Note: the PDK is modified. The flow below ran on IHP SG13G2 with a modified .lib file, in which the cells' delays, pin capacitances and power were randomly rescaled. The results are therefore not those of the original IHP SG13G2. The other PDK files (.lef, .gds, wire RC) are unchanged.

`src/rtl/mdr_pkg.sv`:
```
// Shared types and defaults for the Memory Data Register stage.
package mdr_pkg;

  typedef enum logic [1:0] {
    IDLE    = 2'd0,
    RD_WAIT = 2'd1,
    WR_WAIT = 2'd2
  } mdrState_t;

  localparam int unsigned DATA_W_DEF  = 32;
  localparam int unsigned ADDR_W_DEF  = 9;
  localparam int unsigned TIMEOUT_DEF = 16;

endpackage

```
`src/rtl/mdr_watchdog.sv`:
```
// Wait-cycle counter for memory transactions; expired flags TIMEOUT-1 reached.
module mdr_watchdog
  import mdr_pkg::*;
#(
  parameter int unsigned TIMEOUT = TIMEOUT_DEF
) (
  input  logic clock,
  input  logic clear,
  input  logic start,
  input  logic run,
  output logic expired
);

  localparam logic [7:0] LastCount = 8'(TIMEOUT - 1);

  logic [7:0] count;

  always_ff @(posedge clock or negedge clear) begin
    if (!clear) begin
      count <= '0;
    end else if (start) begin
      count <= '0;
    end else if (run && !expired) begin
      count <= count + 8'd1;
    end
  end

  assign expired = (count == LastCount);

endmodule

```
`src/rtl/mdr_unit.sv`:
```
// Memory Data Register: bus load, memory read/write handshake, status to control.
// Optional ack timeout with sticky err is enabled by defining MDR_TIMEOUT_EN.
module mdr_unit
  import mdr_pkg::*;
#(
  parameter int unsigned DATA_W  = DATA_W_DEF,
  parameter int unsigned ADDR_W  = ADDR_W_DEF,
  parameter int unsigned TIMEOUT = TIMEOUT_DEF
) (
  input  logic              clock,
  input  logic              clear,
  input  logic [DATA_W-1:0] bus_in,
  input  logic              mdr_in,
  input  logic              read,
  input  logic              write,
  input  logic [ADDR_W-1:0] mar_addr,
  output logic [ADDR_W-1:0] mem_addr,
  output logic [DATA_W-1:0] mem_wdata,
  output logic              mem_req,
  output logic              mem_we,
  input  logic [DATA_W-1:0] mem_rdata,
  input  logic              mem_ack,
  output logic [DATA_W-1:0] mdr_out,
  output logic              busy,
  output logic              done,
  output logic              err
);

  if (TIMEOUT < 2 || TIMEOUT > 255) begin : gBadTimeout
    $error("mdr_unit: TIMEOUT must be within 2..255");
  end

  mdrState_t         state, nextState;
  logic [DATA_W-1:0] mdrReg;
  logic [ADDR_W-1:0] addrReg;
  logic              doneReg;
  logic              inWait;
  logic              accept;
  logic              timeout;

  assign inWait = (state != IDLE);
  assign accept = (state == IDLE) && (read || write);

`ifdef MDR_TIMEOUT_EN
  logic expired;
  logic errReg;

  mdr_watchdog #(
    .TIMEOUT(TIMEOUT)
  ) uWatchdog (
    .clock  (clock),
    .clear  (clear),
    .start  (accept),
    .run    (inWait && !mem_ack),
    .expired(expired)
  );

  // Ack in the expiry cycle still completes the transaction.
  assign timeout = inWait && !mem_ack && expired;

  always_ff @(posedge clock or negedge clear) begin
    if (!clear) begin
      errReg <= 1'b0;
    end else if (accept) begin
      errReg <= 1'b0;
    end else if (timeout) begin
      errReg <= 1'b1;
    end
  end

  assign err = errReg;
`else
  assign timeout = 1'b0;
  assign err     = 1'b0;
`endif

  always_ff @(posedge clock or negedge clear) begin
    if (!clear) begin
      state <= IDLE;
    end else begin
      state <= nextState;
    end
  end

  always_comb begin
    nextState = state;
    unique case (state)
      IDLE: begin
        if (read) begin
          nextState = RD_WAIT;
        end else if (write) begin
          nextState = WR_WAIT;
        end
      end
      RD_WAIT, WR_WAIT: begin
        if (mem_ack || timeout) begin
          nextState = IDLE;
        end
      end
      default: nextState = IDLE;
    endcase
  end

  always_comb begin
    mem_req = inWait;
    busy    = inWait;
    mem_we  = (state == WR_WAIT);
  end

  always_ff @(posedge clock or negedge clear) begin
    if (!clear) begin
      mdrReg  <= '0;
      addrReg <= '0;
      doneReg <= 1'b0;
    end else begin
      doneReg <= inWait && mem_ack;
      if (accept) begin
        addrReg <= mar_addr;
      end
      if (state == IDLE && !read && !write && mdr_in) begin
        mdrReg <= bus_in;
      end else if (state == RD_WAIT && mem_ack) begin
        mdrReg <= mem_rdata;
      end
    end
  end

  assign mdr_out   = mdrReg;
  assign mem_wdata = mdrReg;
  assign mem_addr  = addrReg;
  assign done      = doneReg;

endmodule

```
`config.mk`:
```
export PLATFORM = ihp-sg13g2
export DESIGN_NAME = mdr_unit
export DESIGN_NICKNAME = d
export VERILOG_FILES = /design/src/rtl/mdr_pkg.sv /design/src/rtl/mdr_watchdog.sv /design/src/rtl/mdr_unit.sv
export SDC_FILE = /design/constraint.sdc
export NUM_CORES = 1
export LEC_CHECK = 0
export BUFFER_PORTS_ARGS = -buffer_cell sg13g2_buf_2
export CORE_ASPECT_RATIO = 1.2
export CORE_MARGIN = 20
export CORE_UTILIZATION = 48
export DETAILED_ROUTE_END_ITERATION = 8
export GPL_ROUTABILITY_DRIVEN = 0
export LIB_FILES = /design/modified/sg13g2_stdcell_typ_1p20V_25C.lib
export PLACE_DENSITY_LB_ADDON = 0.2
export SLEW_MARGIN = 20
export SYNTH_ARGS = -nofsm -noshare
export SYNTH_HDL_FRONTEND = slang
export SYNTH_HIERARCHICAL = 1
export SYNTH_SLANG_ARGS = --single-unit
```
`constraint.sdc`:
```
create_clock -name clock -period 1.7 [get_ports clock]
set_input_delay 0.085 -clock clock [delete_from_list [all_inputs] [get_ports clock]]
set_output_delay 0.085 -clock clock [all_outputs]
set_load 0.02 [all_outputs]
```
`ihp-sg13g2_excerpts/config.mk`:
```
# From ihp-sg13g2/config.mk (excerpt)
# A value set with ?= is a default, which the design's own settings replace.
export DONT_USE_CELLS += \
sg13g2_lgcp_1 \
sg13g2_sighold \
sg13g2_slgcp_1 \
sg13g2_dfrbp_2
export IO_PLACER_V ?= Metal2
export IO_PLACER_H ?= Metal3
export MIN_ROUTING_LAYER    ?= Metal2
export MAX_ROUTING_LAYER    ?= Metal5
```
`ihp-sg13g2_excerpts/tech.lef`:
```
# From ihp-sg13g2/lef/sg13g2_tech.lef (excerpt)
LAYER Metal2
  TYPE ROUTING ;
  DIRECTION VERTICAL ;
  PITCH 0.48 ;
  WIDTH 0.20 ;
END Metal2
LAYER Metal3
  TYPE ROUTING ;
  DIRECTION HORIZONTAL ;
  PITCH 0.42 ;
  WIDTH 0.20 ;
END Metal3
LAYER Metal4
  TYPE ROUTING ;
  DIRECTION VERTICAL ;
  PITCH 0.48 ;
  WIDTH 0.20 ;
END Metal4
LAYER Metal5
  TYPE ROUTING ;
  DIRECTION HORIZONTAL ;
  PITCH 0.42 ;
  WIDTH 0.20 ;
END Metal5
# From ihp-sg13g2/lef/sg13g2_stdcell.lef (excerpt)
SITE CoreSite
  CLASS CORE ;
  SIZE 0.48 BY 3.78 ;
END CoreSite
```
`ihp-sg13g2_excerpts/setRC.tcl`:
```
# From ihp-sg13g2/setRC.tcl (excerpt)
# kohm/um and pF/um, for estimates until the routed wires are extracted.
set_layer_rc -layer Metal2 -resistance 2.53519E-03 -capacitance 1.69121E-04
set_layer_rc -layer Metal3 -resistance 1.54329E-03 -capacitance 1.82832E-04
set_layer_rc -layer Metal4 -resistance 6.31424E-04 -capacitance 1.66454E-04
set_layer_rc -layer Metal5 -resistance 6.84051E-04 -capacitance 8.57431E-05
set_wire_rc -signal -resistance 2.07259E-03 -capacitance 1.73072E-04
set_wire_rc -clock -resistance 2.48603E-03 -capacitance 1.44812E-04
```
`ihp-sg13g2_excerpts/modified/cells.lib`:
```
/* modified .lib: these are not the original PDK's values */
/* Excerpt of the modified library that the flow read. Cells: for some kinds of gate, the type with
   the most total area after synthesis (run 1). Some cells of the worst setup path after synthesis
   (run 1) are included. Delay tables are given for some arcs of that path, cut to the rows and
   columns near its slews and loads. Where several tables fit an arc's edges, the slowest sets its
   delay; tables that set no delay on this path are left out. Further tables are examples, with
   their first few index points only. Everything else is left out. */
/* /design/modified/sg13g2_stdcell_typ_1p20V_25C.lib (modified) */
library (sg13g2_stdcell_typ_1p20V_25C) {
  delay_model : table_lookup;
  capacitive_load_unit (1,pf);
  leakage_power_unit : "1pW";
  time_unit : "1ns";
  voltage_unit : "1V";
  nom_voltage : 1.2;
  power_lut_template (POWER_7x7ds1) {
    variable_1 : input_transition_time;
    variable_2 : total_output_net_capacitance;
  }
  lu_table_template (TIMING_DELAY_7x7ds1) {
    variable_1 : input_net_transition;
    variable_2 : total_output_net_capacitance;
  }
  power_lut_template (passive_POWER_7x1ds1) {
    variable_1 : input_transition_time;
  }
  cell (sg13g2_a22oi_1) {
    area : 10.8486;
    cell_leakage_power : 184.69;
    pin (Y) {
      direction : "output";
      function : "!((A1*A2)+(B1*B2))";
      timing () {
        related_pin : "A1";
        timing_sense : negative_unate;
        timing_type : combinational;
        cell_rise (TIMING_DELAY_7x7ds1) {
          index_1 ("0.0186, 0.0966");
          index_2 ("0.001, 0.0234");
          values ( \
            "0.0611051, 0.209671", \
            "0.0926916, 0.247307" \
          );
        }
      }
    }
    pin (A1) {
      direction : "input";
      capacitance : 0.00422091;
    }
    pin (A2) {
      direction : "input";
      capacitance : 0.00421014;
    }
    pin (B1) {
      direction : "input";
      capacitance : 0.0041315;
    }
    pin (B2) {
      direction : "input";
      capacitance : 0.00410093;
    }
  }
  cell (sg13g2_buf_1) {
    area : 7.2576;
    cell_leakage_power : 110.317;
    pin (X) {
      direction : "output";
      function : "A";
      timing () {
        related_pin : "A";
        timing_sense : positive_unate;
        timing_type : combinational;
        cell_rise (TIMING_DELAY_7x7ds1) {
          index_1 ("0.0186, 0.0966, 0.174");
          index_2 ("0.001, 0.0234, 0.039");
          values ( \
            "0.0685872, 0.159135, 0.21927", \
            "0.114505, 0.205935, 0.266167", \
            "0.143227, 0.235675, 0.295793" \
          );
        }
      }
      internal_power () {
        related_pin : "A";
        rise_power (POWER_7x7ds1) {
          index_1 ("0.0186, 0.0966");
          index_2 ("0.001, 0.0234");
          values ( \
            "0.00554299, 0.00594069", \
            "0.00527976, 0.00560574" \
          );
        }
      }
    }
    pin (A) {
      direction : "input";
      capacitance : 0.00244446;
    }
  }
  cell (sg13g2_dfrbpq_1) {
    area : 48.9888;
    cell_leakage_power : 357.361;
    pin (Q) {
      direction : "output";
      function : "IQ";
      timing () {
        related_pin : "CLK";
        timing_sense : non_unate;
        timing_type : rising_edge;
        cell_fall (TIMING_DELAY_7x7ds1) {
          index_1 ("0.0186, 0.0966");
          index_2 ("0.001, 0.0234, 0.039, 0.0648");
          values ( \
            "0.148114, 0.200753, 0.233982, 0.288825", \
            "0.184218, 0.236979, 0.270339, 0.325153" \
          );
        }
      }
    }
    pin (CLK) {
      direction : "input";
      capacitance : 0.00373907;
      internal_power () {
        rise_power (passive_POWER_7x1ds1) {
          index_1 ("0.0186, 0.0966");
          values ( \
            "0.0173435, 0.016737" \
          );
        }
      }
    }
    pin (D) {
      direction : "input";
      capacitance : 0.00191649;
    }
    pin (RESET_B) {
      direction : "input";
      capacitance : 0.00686699;
    }
    ff (IQ,IQN) {
      clear : "RESET_B'";
      clocked_on : "CLK";
      next_state : "D";
    }
  }
  cell (sg13g2_inv_2) {
    area : 7.2576;
    cell_leakage_power : 128.475;
    pin (Y) {
      direction : "output";
      function : "!(A)";
      timing () {
        related_pin : "A";
        timing_sense : negative_unate;
        timing_type : combinational;
        cell_fall (TIMING_DELAY_7x7ds1) {
          index_1 ("0.0186, 0.0966, 0.174");
          index_2 ("0.001, 0.0468");
          values ( \
            "0.0235318, 0.097467", \
            "0.0465366, 0.159459", \
            "0.0584286, 0.205618" \
          );
        }
      }
    }
    pin (A) {
      direction : "input";
      capacitance : 0.00749084;
    }
  }
  cell (sg13g2_mux2_1) {
    area : 18.144;
    cell_leakage_power : 179.827;
    pin (X) {
      direction : "output";
      function : "(!S*A0)+(S*A1)";
      timing () {
        related_pin : "S";
        timing_sense : negative_unate;
        timing_type : combinational;
        when : "(A0 * !A1)";
        cell_fall (TIMING_DELAY_7x7ds1) {
          index_1 ("0.174, 0.3294, 0.6408");
          index_2 ("0.001, 0.0234, 0.039");
          values ( \
            "0.222256, 0.298026, 0.339884", \
            "0.257349, 0.333227, 0.37497", \
            "0.30868, 0.384585, 0.426437" \
          );
        }
      }
      internal_power () {
        related_pin : "S";
        rise_power (POWER_7x7ds1) {
          index_1 ("0.0186, 0.0966, 0.174");
          index_2 ("0.001, 0.0234, 0.039");
          values ( \
            "0.00925831, 0.00964652, 0.00967457", \
            "0.00916514, 0.00953366, 0.00959323", \
            "0.00913331, 0.00942962, 0.00949246" \
          );
        }
      }
    }
    pin (A0) {
      direction : "input";
      capacitance : 0.00344788;
    }
    pin (A1) {
      direction : "input";
      capacitance : 0.00357692;
    }
    pin (S) {
      direction : "input";
      capacitance : 0.00626238;
    }
  }
  cell (sg13g2_nand3b_1) {
    area : 12.7008;
    cell_leakage_power : 91.4763;
    pin (Y) {
      direction : "output";
      function : "!(!A_N*B*C)";
      timing () {
        related_pin : "A_N";
        timing_sense : positive_unate;
        timing_type : combinational;
        cell_rise (TIMING_DELAY_7x7ds1) {
          index_1 ("0.0186, 0.0966, 0.174");
          index_2 ("0.001, 0.0234, 0.039");
          values ( \
            "0.0653404, 0.142205, 0.19377", \
            "0.105133, 0.182751, 0.234489", \
            "0.130404, 0.208547, 0.260355" \
          );
        }
      }
    }
    pin (A_N) {
      direction : "input";
      capacitance : 0.00233369;
    }
    pin (B) {
      direction : "input";
      capacitance : 0.00312174;
    }
    pin (C) {
      direction : "input";
      capacitance : 0.00313933;
    }
  }
  cell (sg13g2_nor2_2) {
    area : 10.8864;
    cell_leakage_power : 114.444;
    pin (Y) {
      direction : "output";
      function : "!(A+B)";
      timing () {
        related_pin : "A";
        timing_sense : negative_unate;
        timing_type : combinational;
        cell_rise (TIMING_DELAY_7x7ds1) {
          index_1 ("0.0186, 0.0966, 0.174");
          index_2 ("0.001, 0.0234, 0.039, 0.0648");
          values ( \
            "0.0594858, 0.160367, 0.228856, 0.341624", \
            "0.0947194, 0.206716, 0.276407, 0.389814", \
            "0.112632, 0.242702, 0.316458, 0.432123" \
          );
        }
      }
    }
    pin (A) {
      direction : "input";
      capacitance : 0.00795055;
    }
    pin (B) {
      direction : "input";
      capacitance : 0.00767792;
    }
  }
  cell (sg13g2_o21ai_1) {
    area : 9.072;
    cell_leakage_power : 98.7792;
    pin (Y) {
      direction : "output";
      function : "!((A1+A2)*B1)";
      timing () {
        related_pin : "A1";
        timing_sense : negative_unate;
        timing_type : combinational;
        cell_rise (TIMING_DELAY_7x7ds1) {
          index_1 ("0.0186, 0.0966");
          index_2 ("0.001, 0.0234");
          values ( \
            "0.0701836, 0.234808", \
            "0.100116, 0.268834" \
          );
        }
      }
    }
    pin (A1) {
      direction : "input";
      capacitance : 0.0034727;
    }
    pin (A2) {
      direction : "input";
      capacitance : 0.00344082;
    }
    pin (B1) {
      direction : "input";
      capacitance : 0.00330592;
    }
  }
  cell (sg13g2_tielo) {
    area : 7.2576;
    cell_leakage_power : 48.5923;
    pin (L_LO) {
      direction : "output";
      function : "0";
    }
  }
}
```
The following results are with the modified .lib, not the original.
=== Cells and area after synthesis (run 1), for the excerpt's cell types ===
{| class="wikitable"
|+ Cells by type
! cell type !! count !! area of all instances (um^2)
|-
| dfrbpq_1 || 44 || 2155.5
|-
| mux2_1 || 73 || 1324.5
|-
| buf_1 || 34 || 246.8
|-
| nor2_2 || 3 || 32.7
|-
| nand3b_1 || 1 || 12.7
|-
| a22oi_1 || 1 || 10.8
|-
| o21ai_1 || 1 || 9.1
|-
| inv_2 || 1 || 7.3
|-
| tielo || 1 || 7.3
|-
| other types (7) || 16 || 170.6
|-
| all cells || 175 || 3977.1
|}

=== Worst setup path after synthesis (run 1), arc by arc ===
No wires, ideal clock.

* Kind: flip-flop to flip-flop
* Clock arrival at the launching flip-flop: 0.0000 ns

{| class="wikitable"
|+ Arc by arc
! cell type !! pins !! edge in and out !! input transition (ns) !! output load (pF) !! cell delay (ns) !! arrival at the output (ns)
|-
| dfrbpq_1 || CLK -> Q || rise -> fall || 0.0000 || 0.0260 || 0.1977 || 0.1977
|-
| nor2_2 || A -> Y || fall -> rise || 0.0831 || 0.0150 || 0.1574 || 0.3551
|-
| inv_2 || A -> Y || rise -> fall || 0.1318 || 0.0304 || 0.1345 || 0.4896
|-
| nor2_2 || A -> Y || fall -> rise || 0.0976 || 0.0569 || 0.3556 || 0.8452
|-
| mux2_1 || S -> X || rise -> fall || 0.3759 || 0.0019 || 0.2682 || 1.1133
|}

* Data arrival time: 1.1133 ns
* Data required time: 1.5806 ns
* Slack: 0.4673 ns

The following results are with the modified .lib, not the original.
==> flow_summary.toml, run 1 <==
[timing]
hold_viol = 0
setup_ws_ns = 0.269
fin_tns_setup_ns = 0
rsz0062_at_grt = "no"
max_slew_margin = 0.840
worst_pin_slew_ns = 0.401
drv_slew = 0
min_period_ns = 1.43
fin_crit_sh = 0.842
fin_skew_ns = 0.00301
setup_viol = 0
drv_fanout = 0
hold_ws_ns = 0.0212
fmax_mhz = 699

[floorplan]
die_y_um = 140
coreArea_um2 = 7800
io_pins = 157
core.rowCount = 25
taps = 0
dieArea_um2 = 17200
dieWidth_um = 123
start_util = 0.510

[min_path]
hold_end = "done$_DFF_PN0_"
hp-start = "mem_ack"
min_path_type = "in2reg"
hold_depth = 3

[worst_setup_path]
crit_required_ns = 1.94
crit_path_end_kind = "register"
r2r_slack_ns = 0.27
crit_fanout = 8
cp.arrival_ns = 1.67
reg2reg_depth = 5
r2r_end = "mdr_out[21]$_DFFE_PN0P_"
startpoint_type = "register"
path_class = "reg2reg"
r2r_start = "state[1]$_DFFE_PN0P_"

[clocking]
root_buffer = "buf_4"
cts_setup_buffers = 0
cts_buffers = 9
insertion_delay_ns = 0.35
cts.sinks = 44
cts_tree = "done"
clkTransAtPathRegs_ns = 0.07
clockBufferDepth = 2
cts_max_level = 3

[route]
firstDrtPassIters = 4
via_count = 1825
drt-vias-per-instance = 5.01
wire_per_inst_um = 30.3
totalWireLength_mm = 11.0
ant_nets = 0
drc = 0
first_iter_violations = 103

[power_and_ir_drop]
leakagePower_nw = 147
ir_drop_v = 0.0123
pwr_density_cell_nw_per_um2 = 1000

[place]
dpl-instance-area_um2 = 5210
dpl.hpwl_mm = 8.42
post-place-ws_ns = 0.291
numPortBuffers = 155

[cells_and_area]
stdcell_area_um2 = 6030
final_util = 0.773
nets = 441
area_growth_pct = 51.6
fillCellCount = 309
drive_above_1_share = 0.489
n_antenna_cell = 0

[grt]
grt_pass1_vias = 2046
grt_max_degree = 9
grt_pass1_wl_mm = 15.7
antenna_found_initial = 0
groute.usage.overall = 0.0867
grt_remaining_overflow = 0

[yosys]
synth-seq-cells = 44
syn_avg_cell_area_um2 = 22.7
synth_top_area_cell = "dfrbpq_1"
synthTopCellsByCount = "73 x mux2_1, 44 x dfrbpq_1, 34 x buf_1"
synth.distinct_cells = 16
synth_nets = 254
yosysMostFrequentCell = "mux2_1"
syn_inst = 175
yosysWarnings = 3
synth_area_leaders = "dfrbpq_1 54%, mux2_1 33%, buf_1 6.2%"
yosysTopAreaCellShare = 0.542
ys_seq_area_frac = 0.542
ys.flop_type = "dfrbpq_1"
synth_area_um2 = 3980

[status]
status = "finished clean"

[job]
cap_viol_max_count = 0
==> cell type report <==
type / count / area, um2 / area share
clock buffers: 9 / 131 / 0.0217
flip-flops and latches: 44 / 2160 / 0.357
tie cells: 1 / 7.26 / 0.00120
inverters: 2 / 12.7 / 0.00211
clock inverters: 4 / 21.8 / 0.00361
repair buffers: 218 / 2260 / 0.375
multi-input cells: 86 / 1440 / 0.239
==> worst max path at each step <==
stage	slack, ns	depth (start not counted)	end	start
after floorplan	0.47	4	mem_addr[0]$_DFFE_PN0P_	state[1]$_DFFE_PN0P_
after global placement	0.32	5	mdr_out[24]$_DFFE_PN0P_	state[1]$_DFFE_PN0P_
after detailed placement	0.29	5	mdr_out[6]$_DFFE_PN0P_	state[1]$_DFFE_PN0P_
after CTS	0.29	5	mdr_out[6]$_DFFE_PN0P_	state[1]$_DFFE_PN0P_
after global routing	0.19	5	mdr_out[21]$_DFFE_PN0P_	state[1]$_DFFE_PN0P_
final	0.27	5	mdr_out[21]$_DFFE_PN0P_	state[1]$_DFFE_PN0P_
==> power by group <==
| part | total [W] | internal (W) | switching [W] |
|---|---|---|---|
| Combinational | 0.00209 | 0.00103 | 0.00106 |
| Sequential | 0.00348 | 0.00324 | 0.000245 |
| Clock | 0.000468 | 0.000199 | 0.000269 |
==> flip-flops by register name (all words and copies together) (netlist names) <==
| name | cells |
|---|---|
| done | 1 |
| state | 2 |
| mdr_out | 32 |
| mem_addr | 9 |
==> cell usage in the layout, fill, tap and decap left out, types with 3 or more instances in the layout <==
cell type,synthesis,layout
dlygate4sd3_1,0,41
buf_4,7,10
mux2_1,73,73
nor2_1,4,4
nor2_2,3,3
buf_2,1,164
dfrbpq_1,44,44
buf_1,34,12
inv_1,1,5
==> routing by layer <==
layer / wire, um / global-route usage / share of wire / vias to the layer above
Metal1: - / - / - / 977
Metal2: 6320 / 0.234 / 0.57 / 827
Metal3: 4610 / 0.127 / 0.42 / 21
Metal4: 97 / 0 / 0.0088 / 0
Metal5: 0 / 0 / 0 / -
==> stage by stage <==
stage               power, W  instances
global route         0.00625        364
CTS                  0.00605        364
floorplan            0.00482        175
finish               0.00604        364
global placement     0.00553        310
detailed placement   0.00556        310
==> what timing repair did <==
action	in CTS	in global routing
resized for setup	0	0
hold buffers	41	0
endpoints found under the hold margin	41	0
==> logic make-up after synthesis <==
family,Yosys count,synth area share
flops,44,0.542
other cells,1,0.00182
simple gates,11,0.0251
buf+inv,44,0.0931
compound gates,2,0.00501
mux,73,0.333
==> critical path, stage by stage (launching register included) <==
cell and delay, ns:
dfrbpq_1 0.26, nand3b_1 0.16, buf_2 0.23, buf_2 0.28, mux2_1 0.25, mux2_1 0.15
Note: power is estimated with default switching activity, not from simulation.
==> run 2: changes to the inputs <==
--- a/config.mk
+++ b/config.mk
@@ -8,7 +8,7 @@
 export BUFFER_PORTS_ARGS = -buffer_cell sg13g2_buf_2
 export CORE_ASPECT_RATIO = 1.2
 export CORE_MARGIN = 20
-export CORE_UTILIZATION = 48
+export CORE_UTILIZATION = 44
 export DETAILED_ROUTE_END_ITERATION = 8
 export GPL_ROUTABILITY_DRIVEN = 0
 export LIB_FILES = /design/modified/sg13g2_stdcell_typ_1p20V_25C.lib
==> constraint.sdc (replaced) <==
create_clock -name clock -period 1.4 [get_ports clock]
set_input_delay 0.07 -clock clock [delete_from_list [all_inputs] [get_ports clock]]
set_output_delay 0.07 -clock clock [all_outputs]
set_load 0.02 [all_outputs]
The following results are with the modified .lib, not the original.
==> flow_summary.toml, run 2 (same netlist as run 1, synthesis figures left out) <==
[status]
status = "finished clean"

[route]
totalWireLength_mm = 11.5
drt-vias-per-instance = 5.02
via_count = 1819
firstDrtPassIters = 4
ant_nets = 0
wire_per_inst_um = 31.9
wl_metal3_mm = 4.75
drc = 0
first_iter_violations = 90
metal2Wirelength_mm = 6.76
route.metal4.wl_um = 20

[grt]
grt_remaining_overflow = 0
grt_pass1_wl_mm = 16.0
groute.usage.overall = 0.0836
grt_max_degree = 9
grt_pass1_vias = 2016
antenna_found_initial = 0

[floorplan]
start_util = 0.468
io_pins = 157
dieArea_um2 = 18300
die_y_um = 144
coreArea_um2 = 8490
dieWidth_um = 127
core.rowCount = 26
taps = 0

[power_and_ir_drop]
pwr_density_cell_nw_per_um2 = 1210
leakagePower_nw = 179
ir_drop_v = 0.0102

[timing]
fin_skew_ns = 0.00961
fin_tns_setup_ns = 0
rsz0062_at_grt = "no"
setup_viol = 0
drv_fanout = 0
fmax_mhz = 759
hold_viol = 0
drv_slew = 0
min_period_ns = 1.32
worst_pin_slew_ns = 0.384
setup_ws_ns = 0.0833
fin_crit_sh = 0.940
max_slew_margin = 0.847

[worst_setup_path]
critPathLaunch = "state[1]$_DFFE_PN0P_"
r2r_slack_ns = 0.08
reg2reg_depth = 5
startpoint_type = "register"
crit_path_end_kind = "register"
cp.arrival_ns = 1.56
path_class = "reg2reg"
crit_required_ns = 1.65
crit_fanout = 8
r2r_start = "state[1]$_DFFE_PN0P_"

[clocking]
cts_max_level = 3
cts_buffers = 9
clkTransAtPathRegs_ns = 0.07
cts.sinks = 44
root_buffer = "buf_4"
insertion_delay_ns = 0.36
clockBufferDepth = 2
cts_tree = "done"

[cells_and_area]
layout_commonest_cell = "buf_2"
nets = 439
final_cell_mix = "158 x buf_2, 73 x mux2_1, 44 x dfrbpq_1"
area_growth_pct = 53.8
n_antenna_cell = 0
largest_reg_flops = 32
drive_above_1_share = 0.497

[job]
cap_viol_max_count = 0

[min_path]
hold_depth = 3
hp-start = "read"
min_path_type = "in2reg"

[place]
dpl.hpwl_mm = 8.38
post-place-ws_ns = 0.0317
numPortBuffers = 155
run 2: cell types whose count changed in the layout (fill, tap and decap cells not counted):
cell / delta
buf_8: +5
buf_2: -6
buf_1: -5
buf_4: +3
dlygate4sd3_1: +1
run 2: through the flow:
| stage | instance area (um2) | std cells | total power (W) | hold WS (ns) | utilization |
|---|---|---|---|---|---|
| global route | 6120 | 362 | 0.00766 | 0.00975 | 0.721 |
| global placement | 5240 | 305 | 0.00673 | 0.297 | 0.617 |
| CTS | 6080 | 360 | 0.00739 | 0.00325 | 0.716 |
| detailed placement | 5240 | 305 | 0.00676 | 0.299 | 0.617 |
| finish | 6120 | 362 | 0.00742 | 0.0315 | 0.721 |
| floorplan | 3980 | 175 | 0.00585 | 0.163 | - |
run 2: final timing paths:
path,endpoint
worst max-delay path,mdr_out[28]$_DFFE_PN0P_
worst min-delay path,state[0]$_DFFE_PN0P_
worst max register to register,mdr_out[28]$_DFFE_PN0P_
worst min register to register,mem_addr[6]$_DFFE_PN0P_
max in group asynchronous,mem_addr[6]$_DFFE_PN0P_
min in group asynchronous,mdr_out[20]$_DFFE_PN0P_
run 2: repair_timing:
item	in CTS	in global routing
resized for setup	0	5
hold buffers	42	0
endpoints found under the hold margin	42	0
setup buffers	0	2
setup endpoints to repair	0	29
run 2: where the power goes:
| group | switching [W] | internal (W) | total, W |
|---|---|---|---|
| sequential | 0.000309 | 0.00393 | 0.00424 |
| combinational | 0.00130 | 0.00128 | 0.00259 |
| clock | 0.000346 | 0.000241 | 0.000588 |
run 2: final cells by class:
| cell class | instances | area [um2] |
|---|---|---|
| Clock inverter | 4 | 21.8 |
| Fill cell | 374 | 2370 |
| Inverter | 2 | 12.7 |
| Clock buffer | 9 | 131 |
| Tie cell | 1 | 7.26 |
| Sequential cell | 44 | 2160 |
| Timing Repair Buffer | 216 | 2350 |
| Multi-Input combinational cell | 86 | 1440 |
run 2: worst max-delay path, stage by stage (launching register included):
cell      delay, ns
dfrbpq_1       0.26
nand3b_1       0.15
buf_4          0.22
buf_1          0.21
mux2_1         0.23
mux2_1         0.14
run 2: layer usage:
| layer | track usage | vias to the layer above | share of wire |
|---|---|---|---|
| Metal5 | 0 | - | 0 |
| Metal4 | 0 | 0 | 0.0017 |
| Metal3 | 0.120 | 6 | 0.41 |
| Metal2 | 0.226 | 836 | 0.59 |
| Metal1 | - | 977 | - |
==> run 3: changes to the inputs <==
--- a/config.mk
+++ b/config.mk
@@ -5,11 +5,12 @@
 export SDC_FILE = /design/constraint.sdc
 export NUM_CORES = 1
 export LEC_CHECK = 0
-export BUFFER_PORTS_ARGS = -buffer_cell sg13g2_buf_2
 export CORE_ASPECT_RATIO = 1.2
 export CORE_MARGIN = 20
-export CORE_UTILIZATION = 44
+export CORE_UTILIZATION = 60
+export CTS_BUF_LIST = sg13g2_buf_4
 export DETAILED_ROUTE_END_ITERATION = 8
+export DONT_BUFFER_PORTS = 1
 export GPL_ROUTABILITY_DRIVEN = 0
 export LIB_FILES = /design/modified/sg13g2_stdcell_typ_1p20V_25C.lib
 export PLACE_DENSITY_LB_ADDON = 0.2
The following results are with the modified .lib, not the original.
==> flow_summary.toml, run 3 (same netlist as run 1, synthesis figures left out) <==
[job]
cap_viol_max_count = 0

[worst_setup_path]
crit_path_end_kind = "register"
critPathLaunch = "state[1]$_DFFE_PN0P_"
reg2reg_depth = 5
r2r_end = "mdr_out[8]$_DFFE_PN0P_"
r2r_slack_ns = 0.08
cp-endpoint = "mdr_out[8]$_DFFE_PN0P_"
cp.arrival_ns = 1.55
path_class = "reg2reg"
crit_fanout = 8
slowest_stage = "dfrbpq_1"
path_cells = "nand3b_1 -> buf_4 -> buf_2 -> mux2_1 -> mux2_1"
critPathMaxStageDelay_ns = 0.25
r2r_start = "state[1]$_DFFE_PN0P_"
crit_required_ns = 1.62
startpoint_type = "register"
crit_top_cell = "mux2_1"

[power_and_ir_drop]
ir_drop_v = 0.0106
leakagePower_nw = 103
pwr_density_cell_nw_per_um2 = 1290

[floorplan]
io_pins = 157
dieArea_um2 = 14800
core.rowCount = 22
taps = 0
die_y_um = 129
start_util = 0.647
coreArea_um2 = 6150
dieWidth_um = 114

[timing]
drv_fanout = 0
rsz0062_at_grt = "no"
hold_viol = 45
hold_ws_ns = -0.170
min_period_ns = 1.32
fin_tns_setup_ns = 0
fin_crit_sh = 0.945
worst_pin_slew_ns = 0.401
max_slew_margin = 0.840
fin_skew_ns = 0.00479
setup_viol = 0
fmax_mhz = 756
drv_slew = 0

[cells_and_area]
area_growth_pct = 29.7
layout_commonest_cell = "dlygate4sd3_1"
final_util = 0.839
drive_above_1_share = 0.0975
final_cell_mix = "74 x dlygate4sd3_1, 73 x mux2_1, 44 x dfrbpq_1"
largest_reg_flops = 32
instances_no_fill = 236
n_antenna_cell = 0
nets = 313

[grt]
grt_pass1_vias = 1585
antenna_found_initial = 0
grt_max_degree = 45
grt_remaining_overflow = 0
groute.usage.overall = 0.0910
grt_pass1_wl_mm = 13.6

[clocking]
cts_max_level = 3
clockBufferDepth = 2
root_buffer = "buf_4"
cts.sinks = 44
cts_buffers = 9
insertion_delay_ns = 0.33
cts_tree = "done"
clkTransAtPathRegs_ns = 0.07

[place]
dpl.hpwl_mm = 6.52
numPortBuffers = 0
placed_cells = 148

[route]
totalWireLength_mm = 9.86
drc = 0
firstDrtPassIters = 4
drt-vias-per-instance = 6.34
ant_nets = 0
first_iter_violations = 75
wire_per_inst_um = 41.8
via_count = 1496

[min_path]
min_path_type = "in2async"

[status]
status = "finished with violations"
violations = "hold timing"
==> run 3: changes by cell type in the layout (fill, tap and decap cells not counted), sizes merged <==
cell	delta
buf	-158
dlygate4sd3	+32
==> run 3: layout make-up <==
cell class | instances | area (um2)
multi-input combinational | 86 | 1440
sequential | 44 | 2160
fill | 175 | 991
clock buffer | 9 | 131
tie | 1 | 7.26
clock inverter | 4 | 21.8
timing repair buffer | 90 | 1380
inverter | 2 | 12.7
==> run 3: through the flow <==
stage / setup slack, ns / hold WS [ns] / power, W / area, um2
4_1_cts: 0.00706 / -0.164 / 0.00663 / 5130
5_1_grt: 0.00927 / -0.192 / 0.00684 / 5160
3_5_place_dp: 0.0240 / 0.191 / 0.00597 / 3780
6_report: 0.0774 / -0.170 / 0.00663 / 5160
3_3_place_gp: 0.0980 / 0.188 / 0.00592 / 3780
2_1_floorplan: 0.167 / 0.163 / 0.00585 / 3980
==> run 3: worst min-delay path by stage <==
stage                     startpoint                      end  depth (start not counted)
final                          clear  mdr_out[16]$_DFFE_PN0P_                          0
after global routing           clear  mdr_out[16]$_DFFE_PN0P_                          0
after CTS                      clear  mdr_out[19]$_DFFE_PN0P_                          0
after detailed placement       clear  mdr_out[16]$_DFFE_PN0P_                          0
after global placement         clear  mdr_out[16]$_DFFE_PN0P_                          0
after floorplan                clear           done$_DFF_PN0_                          0
==> run 3: critical path: cells and delay by family (launching register included) <==
kind | cells | cell delay (ns)
AND/OR/NAND/NOR | 1 | 0.15
buffers and inverters | 2 | 0.43
flip-flops | 1 | 0.25
multiplexers | 2 | 0.39
==> run 3: power breakdown <==
part | total (W) | switching [W] | internal, W
combinational | 0.00112 | 0.000367 | 0.000751
clock | 0.000567 | 0.000326 | 0.000241
sequential | 0.00495 | 0.00100 | 0.00394
total | 0.00663 | 0.00170 | 0.00494
==> run 3: layer usage <==
layer   GRT usage  vias to the layer above  wire length [um]
Metal1          -                      725                 -
Metal4          0                        0               126
Metal3      0.129                       26              4160
Metal2      0.250                      745              5570
Metal5          0                        -                 0
==> run 3: timing repair <==
item,CTS,global route
hold buffers,73,1
endpoints found under the setup margin,0,24
setup buffers,0,1
hold endpoints to repair,88,45
gates resized for setup,0,2
